--- src/rtl/wb_timer_if.sv ---
// Wishbone-style 16-bit bus interface shared by master and the wb_timer slave.
interface if_wb;
  logic        cyc;
  logic        stb;
  logic        we;
  logic [15:0] adr;
  logic [15:0] dat_m2s;
  logic [15:0] dat_s2m;
  logic        ack;

  modport slave (
    input  cyc, stb, we, adr, dat_m2s,
    output dat_s2m, ack
  );

  modport master (
    output cyc, stb, we, adr, dat_m2s,
    input  dat_s2m, ack
  );
endinterface

--- src/rtl/wb_timer.sv ---
// Bus-mapped 16-bit timer: CTRL/COUNT/COMPARE/STATUS behind a wait-state bus FSM.
// Define WB_TIMER_IRQ_EN to build the IRQEN control bit and the irq output.
module wb_timer #(
  parameter logic [15:0] BASE_ADR    = 16'h7FFC,
  parameter int unsigned WAIT_STATES = 0
) (
  input  logic   clk,
  input  logic   reset,
  if_wb.slave    wb,
  output logic   irq
);

`ifdef WB_TIMER_IRQ_EN
  localparam bit IrqSupported = 1'b1;
`else
  localparam bit IrqSupported = 1'b0;
`endif

  localparam bit          NoWait      = (WAIT_STATES == 0);
  localparam int unsigned WaitLastInt = NoWait ? 0 : WAIT_STATES - 1;
  localparam logic [2:0]  WaitLast    = 3'(WaitLastInt);

  typedef enum logic [1:0] {StIdle, StWait, StAck} state_e;

  state_e      state_q, state_d;
  logic [2:0]  wait_cnt_q, wait_cnt_d;
  logic [15:0] rdata_q, rdata_d;
  logic        en_q, en_d, reload_q, reload_d, irqen_q, irqen_d;
  logic [7:0]  presc_q, presc_d, pre_q, pre_d;
  logic [15:0] count_q, count_d, compare_q, compare_d;
  logic        match_q, match_d, irq_q, irq_d;

  logic        sel, commit, tick, match_set;
  logic        wr_ctrl, wr_count, wr_cmp, wr_status;
  logic [1:0]  idx;
  logic [15:0] rmux;

  assign sel = wb.cyc & wb.stb & (wb.adr[15:2] == BASE_ADR[15:2]);
  assign idx = wb.adr[1:0];

  // Bus FSM; commit marks the edge that enters StAck.
  always_comb begin
    state_d    = state_q;
    wait_cnt_d = wait_cnt_q;
    commit     = 1'b0;
    unique case (state_q)
      StIdle: begin
        if (sel) begin
          if (NoWait) begin
            state_d = StAck;
            commit  = 1'b1;
          end else begin
            state_d    = StWait;
            wait_cnt_d = 3'd0;
          end
        end
      end
      StWait: begin
        if (!(wb.cyc && wb.stb)) begin
          state_d    = StIdle;
          wait_cnt_d = 3'd0;
        end else if (wait_cnt_q == WaitLast) begin
          state_d    = StAck;
          commit     = 1'b1;
          wait_cnt_d = 3'd0;
        end else begin
          wait_cnt_d = wait_cnt_q + 3'd1;
        end
      end
      StAck:   state_d = StIdle;
      default: state_d = StIdle;
    endcase
  end

  assign wr_ctrl   = commit & wb.we & (idx == 2'd0);
  assign wr_count  = commit & wb.we & (idx == 2'd1);
  assign wr_cmp    = commit & wb.we & (idx == 2'd2);
  assign wr_status = commit & wb.we & (idx == 2'd3);

  always_comb begin
    rmux = 16'h0;
    unique case (idx)
      2'd0: rmux = {presc_q, 5'b0, irqen_q, reload_q, en_q};
      2'd1: rmux = count_q;
      2'd2: rmux = compare_q;
      2'd3: rmux = {15'b0, match_q};
      default: rmux = 16'h0;
    endcase
  end

  // Read data only lives for the ack cycle, so it is zero otherwise.
  assign rdata_d = (commit && !wb.we) ? rmux : 16'h0;

  assign tick = en_q && (pre_q == presc_q);

  // Timer datapath; bus writes are applied last so they win over tick updates.
  always_comb begin
    en_d      = en_q;
    reload_d  = reload_q;
    irqen_d   = irqen_q;
    presc_d   = presc_q;
    pre_d     = pre_q;
    count_d   = count_q;
    compare_d = compare_q;
    match_set = 1'b0;

    if (en_q) pre_d = tick ? 8'd0 : pre_q + 8'd1;

    if (tick) begin
      if (count_q == compare_q) begin
        match_set = 1'b1;
        if (reload_q) count_d = 16'h0;
        else          en_d    = 1'b0;
      end else begin
        count_d = count_q + 16'd1;
      end
    end

    if (wr_ctrl) begin
      en_d     = wb.dat_m2s[0];
      reload_d = wb.dat_m2s[1];
      irqen_d  = wb.dat_m2s[2] & IrqSupported;
      presc_d  = wb.dat_m2s[15:8];
    end
    if (wr_count) begin
      count_d = wb.dat_m2s;
      pre_d   = 8'd0;
    end
    if (wr_cmp) compare_d = wb.dat_m2s;
  end

  assign match_d = match_set | (match_q & ~(wr_status & wb.dat_m2s[0]));
  assign irq_d   = match_q & irqen_q & IrqSupported;

  always_ff @(posedge clk or posedge reset) begin
    if (reset) begin
      state_q    <= StIdle;
      wait_cnt_q <= 3'd0;
      rdata_q    <= 16'h0;
      en_q       <= 1'b0;
      reload_q   <= 1'b0;
      irqen_q    <= 1'b0;
      presc_q    <= 8'd0;
      pre_q      <= 8'd0;
      count_q    <= 16'h0;
      compare_q  <= 16'hFFFF;
      match_q    <= 1'b0;
      irq_q      <= 1'b0;
    end else begin
      state_q    <= state_d;
      wait_cnt_q <= wait_cnt_d;
      rdata_q    <= rdata_d;
      en_q       <= en_d;
      reload_q   <= reload_d;
      irqen_q    <= irqen_d;
      presc_q    <= presc_d;
      pre_q      <= pre_d;
      count_q    <= count_d;
      compare_q  <= compare_d;
      match_q    <= match_d;
      irq_q      <= irq_d;
    end
  end

  assign wb.ack     = (state_q == StAck);
  assign wb.dat_s2m = rdata_q;
  assign irq        = irq_q;

endmodule

--- src/flat_wrapper.sv ---
// flat-port wrapper written by rule: the top's interface ports become plain ports
module wb_timer_flat 
#(
  parameter logic [15:0] BASE_ADR    = 16'h7FFC,
  parameter int unsigned WAIT_STATES = 0
)
  (clk, reset, irq, wb_cyc, wb_stb, wb_we, wb_adr, wb_dat_m2s, wb_dat_s2m, wb_ack);
  if_wb wb_i ();
  input  logic clk;
  input  logic reset;
  output logic irq;
  input wire logic [$bits(wb_i.cyc)-1:0] wb_cyc;
  input wire logic [$bits(wb_i.stb)-1:0] wb_stb;
  input wire logic [$bits(wb_i.we)-1:0] wb_we;
  input wire logic [$bits(wb_i.adr)-1:0] wb_adr;
  input wire logic [$bits(wb_i.dat_m2s)-1:0] wb_dat_m2s;
  output wire logic [$bits(wb_i.dat_s2m)-1:0] wb_dat_s2m;
  output wire logic [$bits(wb_i.ack)-1:0] wb_ack;
  assign wb_i.cyc = wb_cyc;
  assign wb_i.stb = wb_stb;
  assign wb_i.we = wb_we;
  assign wb_i.adr = wb_adr;
  assign wb_i.dat_m2s = wb_dat_m2s;
  assign wb_dat_s2m = wb_i.dat_s2m;
  assign wb_ack = wb_i.ack;
  wb_timer #(.BASE_ADR(BASE_ADR), .WAIT_STATES(WAIT_STATES)) u_core (.clk(clk), .reset(reset), .wb(wb_i), .irq(irq));
endmodule
--- config.mk ---
export PLATFORM = ihp-sg13g2
export DESIGN_NAME = wb_timer_flat
export DESIGN_NICKNAME = d
export VERILOG_FILES = /design/src/rtl/wb_timer_if.sv /design/src/rtl/wb_timer.sv /design/src/flat_wrapper.sv
export SDC_FILE = /design/constraint.sdc
export NUM_CORES = 1
export LEC_CHECK = 0
export BUFFER_PORTS_ARGS = -buffer_cell sg13g2_buf_2
export CAP_MARGIN = 15
export CORE_MARGIN = 22
export CORE_UTILIZATION = 50
export CTS_CLUSTER_DIAMETER = 120
export DETAILED_ROUTE_END_ITERATION = 10
export GPL_TIMING_DRIVEN = 0
export PLACE_DENSITY = 0.8
export REMOVE_ABC_BUFFERS = 1
export SETUP_SLACK_MARGIN = 0.2
export SYNTH_ARGS = -nofsm -noshare
export SYNTH_HDL_FRONTEND = slang
export SYNTH_SLANG_ARGS = --single-unit
--- constraint.sdc ---
create_clock -name clk -period 3.95 [get_ports clk]
set_input_delay 0.395 -clock clk [delete_from_list [all_inputs] [get_ports clk]]
set_output_delay 0.395 -clock clk [all_outputs]
set_load 0.02 [all_outputs]
# Word level (Yosys, flattened, before mapping)
# Index checks and enable logic that the tools add are counted.
[totals]
ff_bits = 72
latchBits = 0
mem_bits_rw = 0
romBits = 0
wordCells = 75
mem_count = 0
[op_classes]
add_sub_neg = 3
n_mul = 0
div = 0
order_cmp = 0
n_eq_ne = 12
shift = 0
n_mux = 25
bitwise_logic = 11
reduce_logical = 14
[op_table]
columns = ["op", "count"]
rows = [
  ["$mux W16", 5],
  ["$pmux W16 S4", 1],
  ["$mux W8", 3],
  ["$add A16 B1 Y16 const B", 1],
  ["$eq A16 B16 Y1", 1],
  ["$eq A14 B13 Y1 const B", 1],
  ["$and A1 B1 Y1", 9],
  ["$mux W1", 9],
  ["$add A8 B1 Y8 const B", 1],
  ["$eq A8 B8 Y1", 1],
  ["$reduce_bool A2 Y1", 4],
  ["$eq A2 B2 Y1 const B", 3],
  ["$mux W2", 3],
  ["$mux W3", 2],
  ["$eq A2 B1 Y1 const B", 2],
  ["$logic_not A2 Y1", 2],
  ["$pmux W2 S2", 1],
  ["$reduce_and A2 Y1", 2],
  ["$add A3 B1 Y3 const B", 1],
  ["$logic_and A1 B1 Y1", 3],
  ["$logic_not A3 Y1", 1],
  ["$ne A3 B1 Y1 const B", 1],
  ["$ne A3 B3 Y1 const B", 1],
  ["$reduce_and A3 Y1", 1],
  ["6 further kinds", 6],
]

# Logic depth before layout (Yosys ltp)
# Gate-level depths: netlist of run 1.
[logic_depth]
word_depth = 10
depth_mapped = 9
mapped_depth_nobuf = 6

# Least setup slack after synthesis of run 1
# Ideal clock, no wire load.
[synth_path]
kind = "input to register"
startpoint = "input wb_adr[15]"
endpoint = "register u_core.count_q[0]"
arrival_time_ns = 1.314
t_required_ns = 3.828
path_slack_ns = 2.514
cell_stages = 7
path_cell_list = "nand2b_1 > nor4_2 > and4_1 > buf_2 > buf_4 > buf_2 > mux2_1"
[synth_via]
elab_chain_cells = 8
elab_cells_between_ends = 10
cone_classes = "2 x eq/ne; 3 x mux; 3 x bitwise; 2 x reduce/logical"
[synth_rtl]
columns = ["item", "line", "source"]
rows = [
  ["start, declared", "flat_wrapper.sv:15", "input wire logic [$bits(wb_i.adr)-1:0] wb_adr;"],
  ["$eq A14 B13 Y1 *", "wb_timer.sv:38", "assign sel = wb.cyc & wb.stb & (wb.adr[15:2] == BASE_ADR[15:2]);"],
  ["$and A1 B1 Y1 *", "wb_timer.sv:38", ""],
  ["$mux W1 *", "wb_timer.sv:48", "if (sel) begin"],
  ["$pmux W1 S2 *", "wb_timer.sv:46", "unique case (state_q)"],
  ["$and A1 B1 Y1 * (2 in series)", "wb_timer.sv:76", "assign wr_count = commit & wb.we & (idx == 2'd1);"],
  ["$ne A3 B1 Y1 (no source line) or $reduce_bool A2 Y1 (tied branches)", "n/a", ""],
  ["$reduce_and A2 Y1 (no source line)", "n/a", ""],
  ["end signal, assigned", "wb_timer.sv:158", "count_q <= count_d;"],
  ["end, declared", "wb_timer.sv:30", "logic [15:0] count_q, count_d, compare_q, compare_d;"],
]
# Mark *: on every way between the ends. The rest lies on a longest branch, timed or not.
# A chain may end at the register's enable or synchronous reset.

# Final worst setup path of run 1
[layout_path]
startpoint = "input wb_adr[0]"
endpoint = "register u_core.count_q[1]"
[layout_via]
elab_chain_cells = 4
elab_cells_between_ends = 6
cone_classes = "2 x eq/ne; 1 x mux; 1 x bitwise; 2 x reduce/logical"
[layout_rtl]
columns = ["item", "line"]
rows = [
  ["$eq A2 B1 Y1 *", "wb_timer.sv:76"],
  ["$and A1 B1 Y1 *", "wb_timer.sv:76"],
  ["$ne A3 B1 Y1 (no source line) or $reduce_bool A2 Y1 (tied branches)", "n/a"],
  ["$reduce_and A2 Y1 (no source line)", "n/a"],
]
# Marks and branches as above.

==> run metrics, run 1 <==
outcome=complete, but fails checks; failing checks=max-fanout violations; via count=roughly 3400; Starting Density=0.506; CTS Buf Count=17; headroom to the max-slew limit=0.816; min cycle time layout=between 2000 and 2500 ps; max_cap viols=0; drt first pass iters=4; HP Class=in -> reg; share of layout cells above drive strength 1=0.152; worst hold start=wb_dat_m2s[7]; area of the multi-input gates=3120 um2; grt ovf=0; fmax=0.488 GHz; Cell Area, Placed=7330 um2; max incr delay on CP=about 240 ps; # IOs=55; sequential share of the synthesized area=0.475; max-fanout violation count=1; setup violators final=0; final antenna-violating net count=0; cell row count=31; CP Class=in -> reg; Sequential Area=roughly 3300 um2; Most used DFF post-synth=dfrbpq_1; worst setup margin=between 1500 and 2000 ps; Crit Path Max Fanout=8; Detailed Place HPWL=between 10000 and 15000 um; Clk pin slew, worst setup/hold paths=30 ps; cts repair resizes=0; antenna violations before repair=0; CTS tree=built; #FFs+latches synth=68; Post-Place Worst Slack=1620 ps; Cell Pwr Density=approximately 210 nW/um2; final setup TNS=0 ps; Die Ht=162 um; CTS Root Cell=buf_4; die area=between 20000 and 30000 um2; CP arrival=2260 ps; Core Box Area=13800 um2; Critical-path top delay cell=buf_1; CP delay by family, top=buffers and inverters; H-tree depth=4; first-pass GRT wire length=between 20000 and 25000 um; crit path capture type=register; RD Place Congestion=around 0.53; Filler Cell Count=748; syn avg cell area=16.5 um2; CP required=4170 ps; IO Port Bufs=53; DRC=0; layout overhead on the synthesized area=11.1%; worst skew pair latency=between 300 and 400 ps; vias per std cell=approximately 6.7; Slew @ Worst Pin=between 400 and 500 ps; CP startpoint=wb_adr[0]; Max Transition Viols Final=0; Setup Skew=5.69 ps; crit-path most repeated cell=buf_1; Die W=162 um; yosys warns=1; Leak=421 nW; DRT iter0 DRCs=249; setup bufs post-CTS=0; Mapped Area=7010 um2; fin nets=roughly 530; wire length per cell=29.1 um; RSZ-0062 raised after global routing=no; largest net degree at the start of global routing=17; WP buf/inv=7; final wirelength=14600 um; number of global-route vias before repair=3358; Fin. Hold Viols=0; clk sink count=68; Clock Path Buffers=2; most frequent cells in the layout=dfrbpq_1 (68), buf_2 (53), nand2_1 (36), inv_1 (36), o21ai_1 (35); worst ir drop on vdd=roughly 2.8 mV; Startpoint Class=input port; All-Layer GR Usage=0.0773; synthesized instance count=424; Reg2Reg Launch Point=u_core.state_q[1]$_DFFE_PP0P_; period utilization=0.519; Layout Cell Area excl Fill=7780 um2; commonest non-fill, non-tap cell in the layout=dfrbpq_1; Well-Tap Cells=0; Post-CTS Hold Fix Bufs=0; synth unique cells=34; diode count=0; Critical Path, Cell by Cell=buf_2, inv_4, buf_1, nor2_2, buf_1, and4_1, buf_1, buf_1, buf_1, nor3_2, a22oi_1, o21ai_1
==> layout make-up <==
cell class	instances	area share
Sequential cell	68	0.428
Inverter	25	0.0182
Multi-Input combinational cell	290	0.401
Tie cell	1	0.000932
Clock buffer	17	0.0503
Timing Repair Buffer	87	0.0935
Clock inverter	12	0.00839
==> stage by stage <==
| step | hold WS, ps | power (mW) | std cells | util |
|---|---|---|---|---|
| floorplan | 270 | 1.08 | 384 | - |
| global placement | 291 | 1.12 | 437 | 0.512 |
| detailed placement | 298 | 1.13 | 471 | 0.530 |
| CTS | 197 | 1.64 | 500 | 0.563 |
| global route | 169 | 1.69 | 500 | 0.563 |
| finish | 205 | 1.63 | 500 | 0.563 |
==> flip-flops by register name, indices dropped and copies added (netlist names) <==
| register | flops |
|---|---|
| u_core.en_q | 1 |
| u_core.wb.dat_s2m | 16 |
| u_core.count_q | 16 |
| u_core.match_q | 1 |
| u_core.pre_q | 8 |
| u_core.compare_q | 16 |
| u_core.presc_q | 8 |
| u_core.reload_q | 1 |
| u_core.state_q | 1 |
==> synthesized netlist by cell type (8+ instances only) <==
cell type / count / area share
xnor2_1: 12 / 0.025
nand3_1: 22 / 0.028
dfrbpq_1: 68 / 0.48
a22oi_1: 24 / 0.037
and4_1: 8 / 0.017
inv_1: 24 / 0.019
nor2_1: 30 / 0.031
nand2_1: 36 / 0.037
xor2_1: 20 / 0.041
nor3_1: 13 / 0.017
buf_2: 22 / 0.028
nand4_1: 16 / 0.025
buf_1: 11 / 0.011
mux2_1: 16 / 0.041
and2_1: 8 / 0.010
o21ai_1: 35 / 0.045
nand3b_1: 10 / 0.018
==> cells by family after synthesis <==
logic type | share of synthesized area
buf+inv | 0.0785
other cells | 0.00104
xor+xnor | 0.0663
mux | 0.0469
flops | 0.475
simple gates | 0.238
compound gates | 0.0936
==> layer usage <==
layer   wire length, um  global-route usage  part of all wire  vias up
Metal5               16                   0            0.0011        -
Metal4              938             0.00174             0.064        2
Metal3             6550               0.122              0.45      146
Metal2             7060               0.194              0.48     1544
Metal1                -                   -                 -     1673
==> where the power goes <==
part	internal (mW)	total (mW)	switching (mW)
clock	0.314	0.509	0.194
combinational	0.0621	0.128	0.0654
sequential	0.965	0.998	0.0338
==> worst paths after layout <==
kind / to / slack (ps) / cells after the start
max in group asynchronous: u_core.compare_q[2]$_DFFE_PP1P_ / 2900 / 5
max: u_core.count_q[1]$_DFFE_PP0P_ / 1900 / 12
min: u_core.compare_q[7]$_DFFE_PP1P_ / 200 / 2
max reg2reg: u_core.count_q[1]$_DFFE_PP0P_ / 2170 / 8
min reg2reg: u_core.compare_q[10]$_DFFE_PP1P_ / 300 / 2
min in group asynchronous: u_core.wb.dat_s2m[10]$_DFF_PP0_ / 470 / 3
(Power assumes the default switching activity.)
==> run 2, diff against run 1 <==
Clock period 3.95 ns to 1.95 ns, I/O delays scaled along.
==> run 2 against run 1 <==
The run still ends with max-fanout violations unresolved. Critical path depth did not move. Clock-buffer cell count did not move. Power rose by 100%. Clock power rose by 100%. Die area did not move. Non-clock buffer count rose by 12. Routed wire length rose by 1.7%. Global-route usage barely moved. Sequential share of layout area fell by 0.95 points. Core utilization rose by 1.3 points. Cell count rose by 2.4%. Worst setup slack got worse by 1600 ps. Critical path type unchanged. Highest routed layer unchanged.
==> run metrics, run 2 (synthesis gave the netlist of run 1 again) <==
Final Util=0.575; setup violators final=0; Slew @ Worst Pin=457 ps; vias per std cell=around 6.7; Die W=162 um; grt ovf=0; RSZ-0062 raised after global routing=no; min cycle time layout=1690 ps; Crit Path Max Fanout=8; final setup TNS=0 ps; Pint=2.72 mW; Cell Pwr Density=418 nW/um2; CP required=2170 ps; Gate power share=0.081; worst ir drop on vdd=5.65 mV; routed wl Metal3=6660 um; CTS tree=built; max_cap viols=0; fin nets=539; DRC=0; dpl cells=between 400 and 500; commonest non-fill, non-tap cell in the layout=dfrbpq_1; most frequent cells in the layout=dfrbpq_1 (68), buf_2 (55), nand2_1 (36), inv_1 (36), buf_1 (36); Filler Cell Count=735; largest net degree at the start of global routing=17; # IOs=55; Sequential Area=3330 um2; Switch Pwr=599 uW; Starting Density=0.506; max incr delay on CP=250 ps; first-pass GRT wire length=22600 um; diode count=0; H-tree depth=4; Critical-path top delay cell=nor3_2; Total Power=3.32 mW; share of layout cells above drive strength 1=0.158; drt first pass iters=4; Die Ht=162 um; CP delay by family, top=buffers and inverters; Clk pin slew, worst setup/hold paths=30 ps; via count=3407; clk sink count=68; final wirelength=14800 um; headroom to the max-slew limit=0.818; clock network fraction of total power=0.311; wire length per cell=between 20 and 30 um; CP arrival=1910 ps; HP Class=in -> reg; worst skew pair latency=between 300 and 400 ps; Post-Place Worst Slack=-182 ps; IO Port Bufs=53; CTS Buf Count=17; fmax=0.593 GHz; Core Box Area=about 14000 um2; max-fanout violation count=1; switching power share of the total=0.180; failing checks=max-fanout violations; Non-Filler Instances=512; Clock Path Buffers=2; WL Metal2=7410 um; Detailed Place HPWL=11200 um; CP Class=in -> reg; WP buf/inv=7; Seq pwr share=0.608; outcome=complete, but fails checks; crit path capture type=register; RD Place Congestion=between 0.5 and 0.6; All-Layer GR Usage=0.0774; highest routed layer=Metal5; area of the multi-input gates=approximately 3100 um2; number of global-route vias before repair=3361; wire length on Metal4=between 700 and 800 um; cell row count=31; antenna violations before repair=0; Fin. Hold Viols=0; worst setup margin=263 ps; die area=roughly 26000 um2; Startpoint Class=input port; period utilization=0.865; layout overhead on the synthesized area=13.6%; Leak=between 400 and 500 nW; Max Transition Viols Final=0; CTS Root Cell=buf_4; Critical Path, Cell by Cell=buf_2, inv_4, buf_1, nor2_2, buf_2, and4_1, buf_1, buf_1, buf_2, nor3_2, nand3b_1, nand3_1; Setup Skew=5.93 ps; Well-Tap Cells=0; final antenna-violating net count=0; DRT iter0 DRCs=~270
## run 2: layer usage
layer,GRT usage,vias up
Metal5,0,-
Metal4,0.00174,2
Metal3,0.122,136
Metal2,0.195,1576
Metal1,-,1693
## run 2: power by group through the flow
stage	logic, mW	clock network [mW]	registers [mW]
4_1_cts	0.259	1.04	2.02
2_1_floorplan	0.171	0	2.02
5_1_grt	0.300	1.10	2.03
6_report	0.269	1.03	2.02
3_3_place_gp	0.233	0	2.04
3_5_place_dp	0.254	0	2.04
## run 2: final timing paths
path                       depth (start not counted)                        startpoint  slack [ps]                               end
max                                               12                         wb_adr[0]         260     u_core.count_q[2]$_DFFE_PP0P_
min                                                2                     wb_dat_m2s[8]          20   u_core.compare_q[8]$_DFFE_PP1P_
max reg2reg                                        7       u_core.pre_q[1]$_DFFE_PP0P_         310     u_core.count_q[2]$_DFFE_PP0P_
min reg2reg                                        2  u_core.compare_q[10]$_DFFE_PP1P_         300  u_core.compare_q[10]$_DFFE_PP1P_
max in group asynchronous                          5                             reset        1070   u_core.compare_q[2]$_DFFE_PP1P_
min in group asynchronous                          3                             reset         300   u_core.wb.dat_s2m[10]$_DFF_PP0_
## run 2: worst reg2reg max path, stage delays in order, from the launching register on
cell	delay, ps
dfrbpq_1	250
xnor2_1	120
nand4_1	250
or3_1	230
buf_1	180
nor3_2	290
nand3b_1	150
nand3_1	60
## run 2: layout make-up
class                   instances  area share
repair buffers                 99       0.112
tie cells                       1    0.000912
clock buffers                  17      0.0492
flip-flops and latches         68       0.419
inverters                      25      0.0178
clock inverters                12     0.00821
multi-input cells             290       0.394
## run 2: what timing repair did
action | CTS | global route
endpoints found under the setup margin | 11 | 13
hold buffers | 1 | 6
gates resized for setup | 2 | 2
hold endpoints to repair | 1 | 6
setup buffers | 0 | 5
pin swaps | 0 | 2
## run 2: stage by stage
step,hold WS (ps),cell area (um2)
after global placement,291,7080
after global routing,6.31,7960
after detailed placement,298,7330
after floorplan,270,6600
final,17.4,7960
after CTS,1.05,7810
==> run 3, diff against run 2 <==
Settings changed: HOLD_SLACK_MARGIN set to 0.05.
Clock period 1.95 ns to 1.87 ns, I/O delays scaled along.
==> run 3 against run 2 <==
The flow still finishes with violations (max-fanout violations). Worst hold slack better by 120 ps. Cell count up 1.8%. Design area up 2.2%. Critical endpoint is now u_core.count_q[1]$_DFFE_PP0P_. Largest cell class unchanged.
==> run metrics, run 3 (synthesis gave the netlist of run 1 again) <==
Pint=2.85 mW; Total Power=3.48 mW; fmax=about 0.63 GHz; CP Class=in -> reg; setup violators final=0; via count=3462; max-fanout violation count=1; Detailed Place HPWL=11200 um; Layout Cell Area excl Fill=8130 um2; wire length per cell=28.7 um; H-tree depth=4; final antenna-violating net count=0; IO Port Bufs=53; Fin. Hold Viols=0; CTS Root Cell=buf_4; # IOs=55; crit path capture type=register; worst ir drop on vdd=slightly below 6 mV; HP Class=in -> reg; WP buf/inv=7; Setup Skew=6.12 ps; failing checks=max-fanout violations; clk sink count=a little under 70; antenna violations before repair=0; CP required=2090 ps; Crit Path Max Fanout=8; All-Layer GR Usage=0.0784; worst skew pair latency=340 ps; Die Ht=162 um; first-pass GRT wire length=23000 um; layout overhead on the synthesized area=16.1%; DRC=0; Starting Density=0.506; CP delay by family, top=buffers and inverters; RSZ-0062 raised after global routing=no; Core Box Area=13800 um2; Critical-path top delay cell=buf_1; max_cap viols=0; Final Util=0.588; crit-path most repeated cell=buf_2; period utilization=0.852; Gate power share=0.085; fin nets=548; CTS tree=built; Cell Pwr Density=428 nW/um2; Max Transition Viols Final=0; final wirelength=15000 um; largest net degree at the start of global routing=17; min cycle time layout=between 1500 and 2000 ps; max incr delay on CP=210 ps; vias per std cell=6.64; outcome=complete, but fails checks; Startpoint Class=input port; CTS Buf Count=17; DRT iter0 DRCs=roughly 260; Clock Path Buffers=2; Critical Path, Cell by Cell=buf_2, buf_1, nor2_2, buf_2, and4_1, buf_1, buf_2, buf_2, nor3_2, buf_8, a22oi_1, o21ai_1; Die W=162 um; number of global-route vias before repair=~3400; cell row count=31; share of layout cells above drive strength 1=0.163; drt first pass iters=4; Switch Pwr=628 uW; die area=26400 um2; commonest non-fill, non-tap cell in the layout=dfrbpq_1; Slew @ Worst Pin=about 430 ps; Clk pin slew, worst setup/hold paths=around 30 ps; Leak=407 nW; Seq pwr share=0.606; RD Place Congestion=0.529; Cell Area, Placed=roughly 7300 um2; grt ovf=0; headroom to the max-slew limit=0.827; CP arrival=1810 ps; diode count=0; Well-Tap Cells=0; most frequent cells in the layout=dfrbpq_1 (68), buf_2 (57), nand2_1 (36), inv_1 (36), o21ai_1 (35); clock network fraction of total power=0.309; switching power share of the total=0.180
[run 3: per-layer routing]
metal   up-vias  wire length [um]  GRT usage  part of all wire
Metal2     1626              7610      0.198              0.51
Metal4        6               652    0.00174             0.044
Metal1     1710                 -          -                 -
Metal5        -                61          0            0.0041
Metal3      120              6650      0.123              0.44
[run 3: worst min-delay path: cells and delay by family]
kind / cells / cell delay [ps]
buf+inv: 1 / 60
simple gates: 3 / 190
[run 3: final timing paths]
| path | start | slack (ps) | cells after the start | end |
|---|---|---|---|---|
| max in group asynchronous | reset | 1010 | 5 | u_core.compare_q[2]$_DFFE_PP1P_ |
| min in group asynchronous | reset | 270 | 3 | u_core.wb.dat_s2m[10]$_DFF_PP0_ |
| min | wb_adr[10] | 140 | 4 | u_core.state_q[1]$_DFFE_PP0P_ |
| max | wb_adr[1] | 280 | 12 | u_core.count_q[1]$_DFFE_PP0P_ |
| min reg2reg | u_core.compare_q[10]$_DFFE_PP1P_ | 310 | 2 | u_core.compare_q[10]$_DFFE_PP1P_ |
| max reg2reg | u_core.pre_q[1]$_DFFE_PP0P_ | 280 | 7 | u_core.count_q[14]$_DFFE_PP0P_ |
[run 3: cell type report]
| type | count | area [um2] |
|---|---|---|
| tie cells | 1 | 7.26 |
| repair buffers | 108 | 1060 |
| clock buffers | 17 | 392 |
| flip-flops and latches | 68 | 3330 |
| clock inverters | 12 | 65.3 |
| multi-input cells | 290 | 3130 |
| inverters | 25 | 142 |
| fillers | 723 | 5700 |
[run 3: repair_timing]
action,in CTS,in global routing
cloned,0,0
pin swaps,1,2
endpoints found under the setup margin,13,13
hold endpoints to repair,21,0
gates resized for setup,4,2
hold buffers,16,0
setup buffers,3,2
[run 3: through the flow]
step / hold WS, ps / setup TNS (ps) / setup WS, ps / cells
5_1_grt: 125 / 0 / 206 / 521
6_report: 139 / 0 / 276 / 521
2_1_floorplan: 268 / 0 / 113 / 384
4_1_cts: 124 / 0 / 224 / 519
3_5_place_dp: 298 / -3630 / -254 / 471
3_3_place_gp: 291 / -26050 / -773 / 437
[run 3: power by group through the flow]
stage | Combinational [mW] | Sequential (mW) | Clock (mW)
global placement | 0.243 | 2.13 | 0
global route | 0.327 | 2.12 | 1.15
CTS | 0.290 | 2.11 | 1.09
finish | 0.296 | 2.11 | 1.08
detailed placement | 0.265 | 2.13 | 0
floorplan | 0.178 | 2.11 | 0
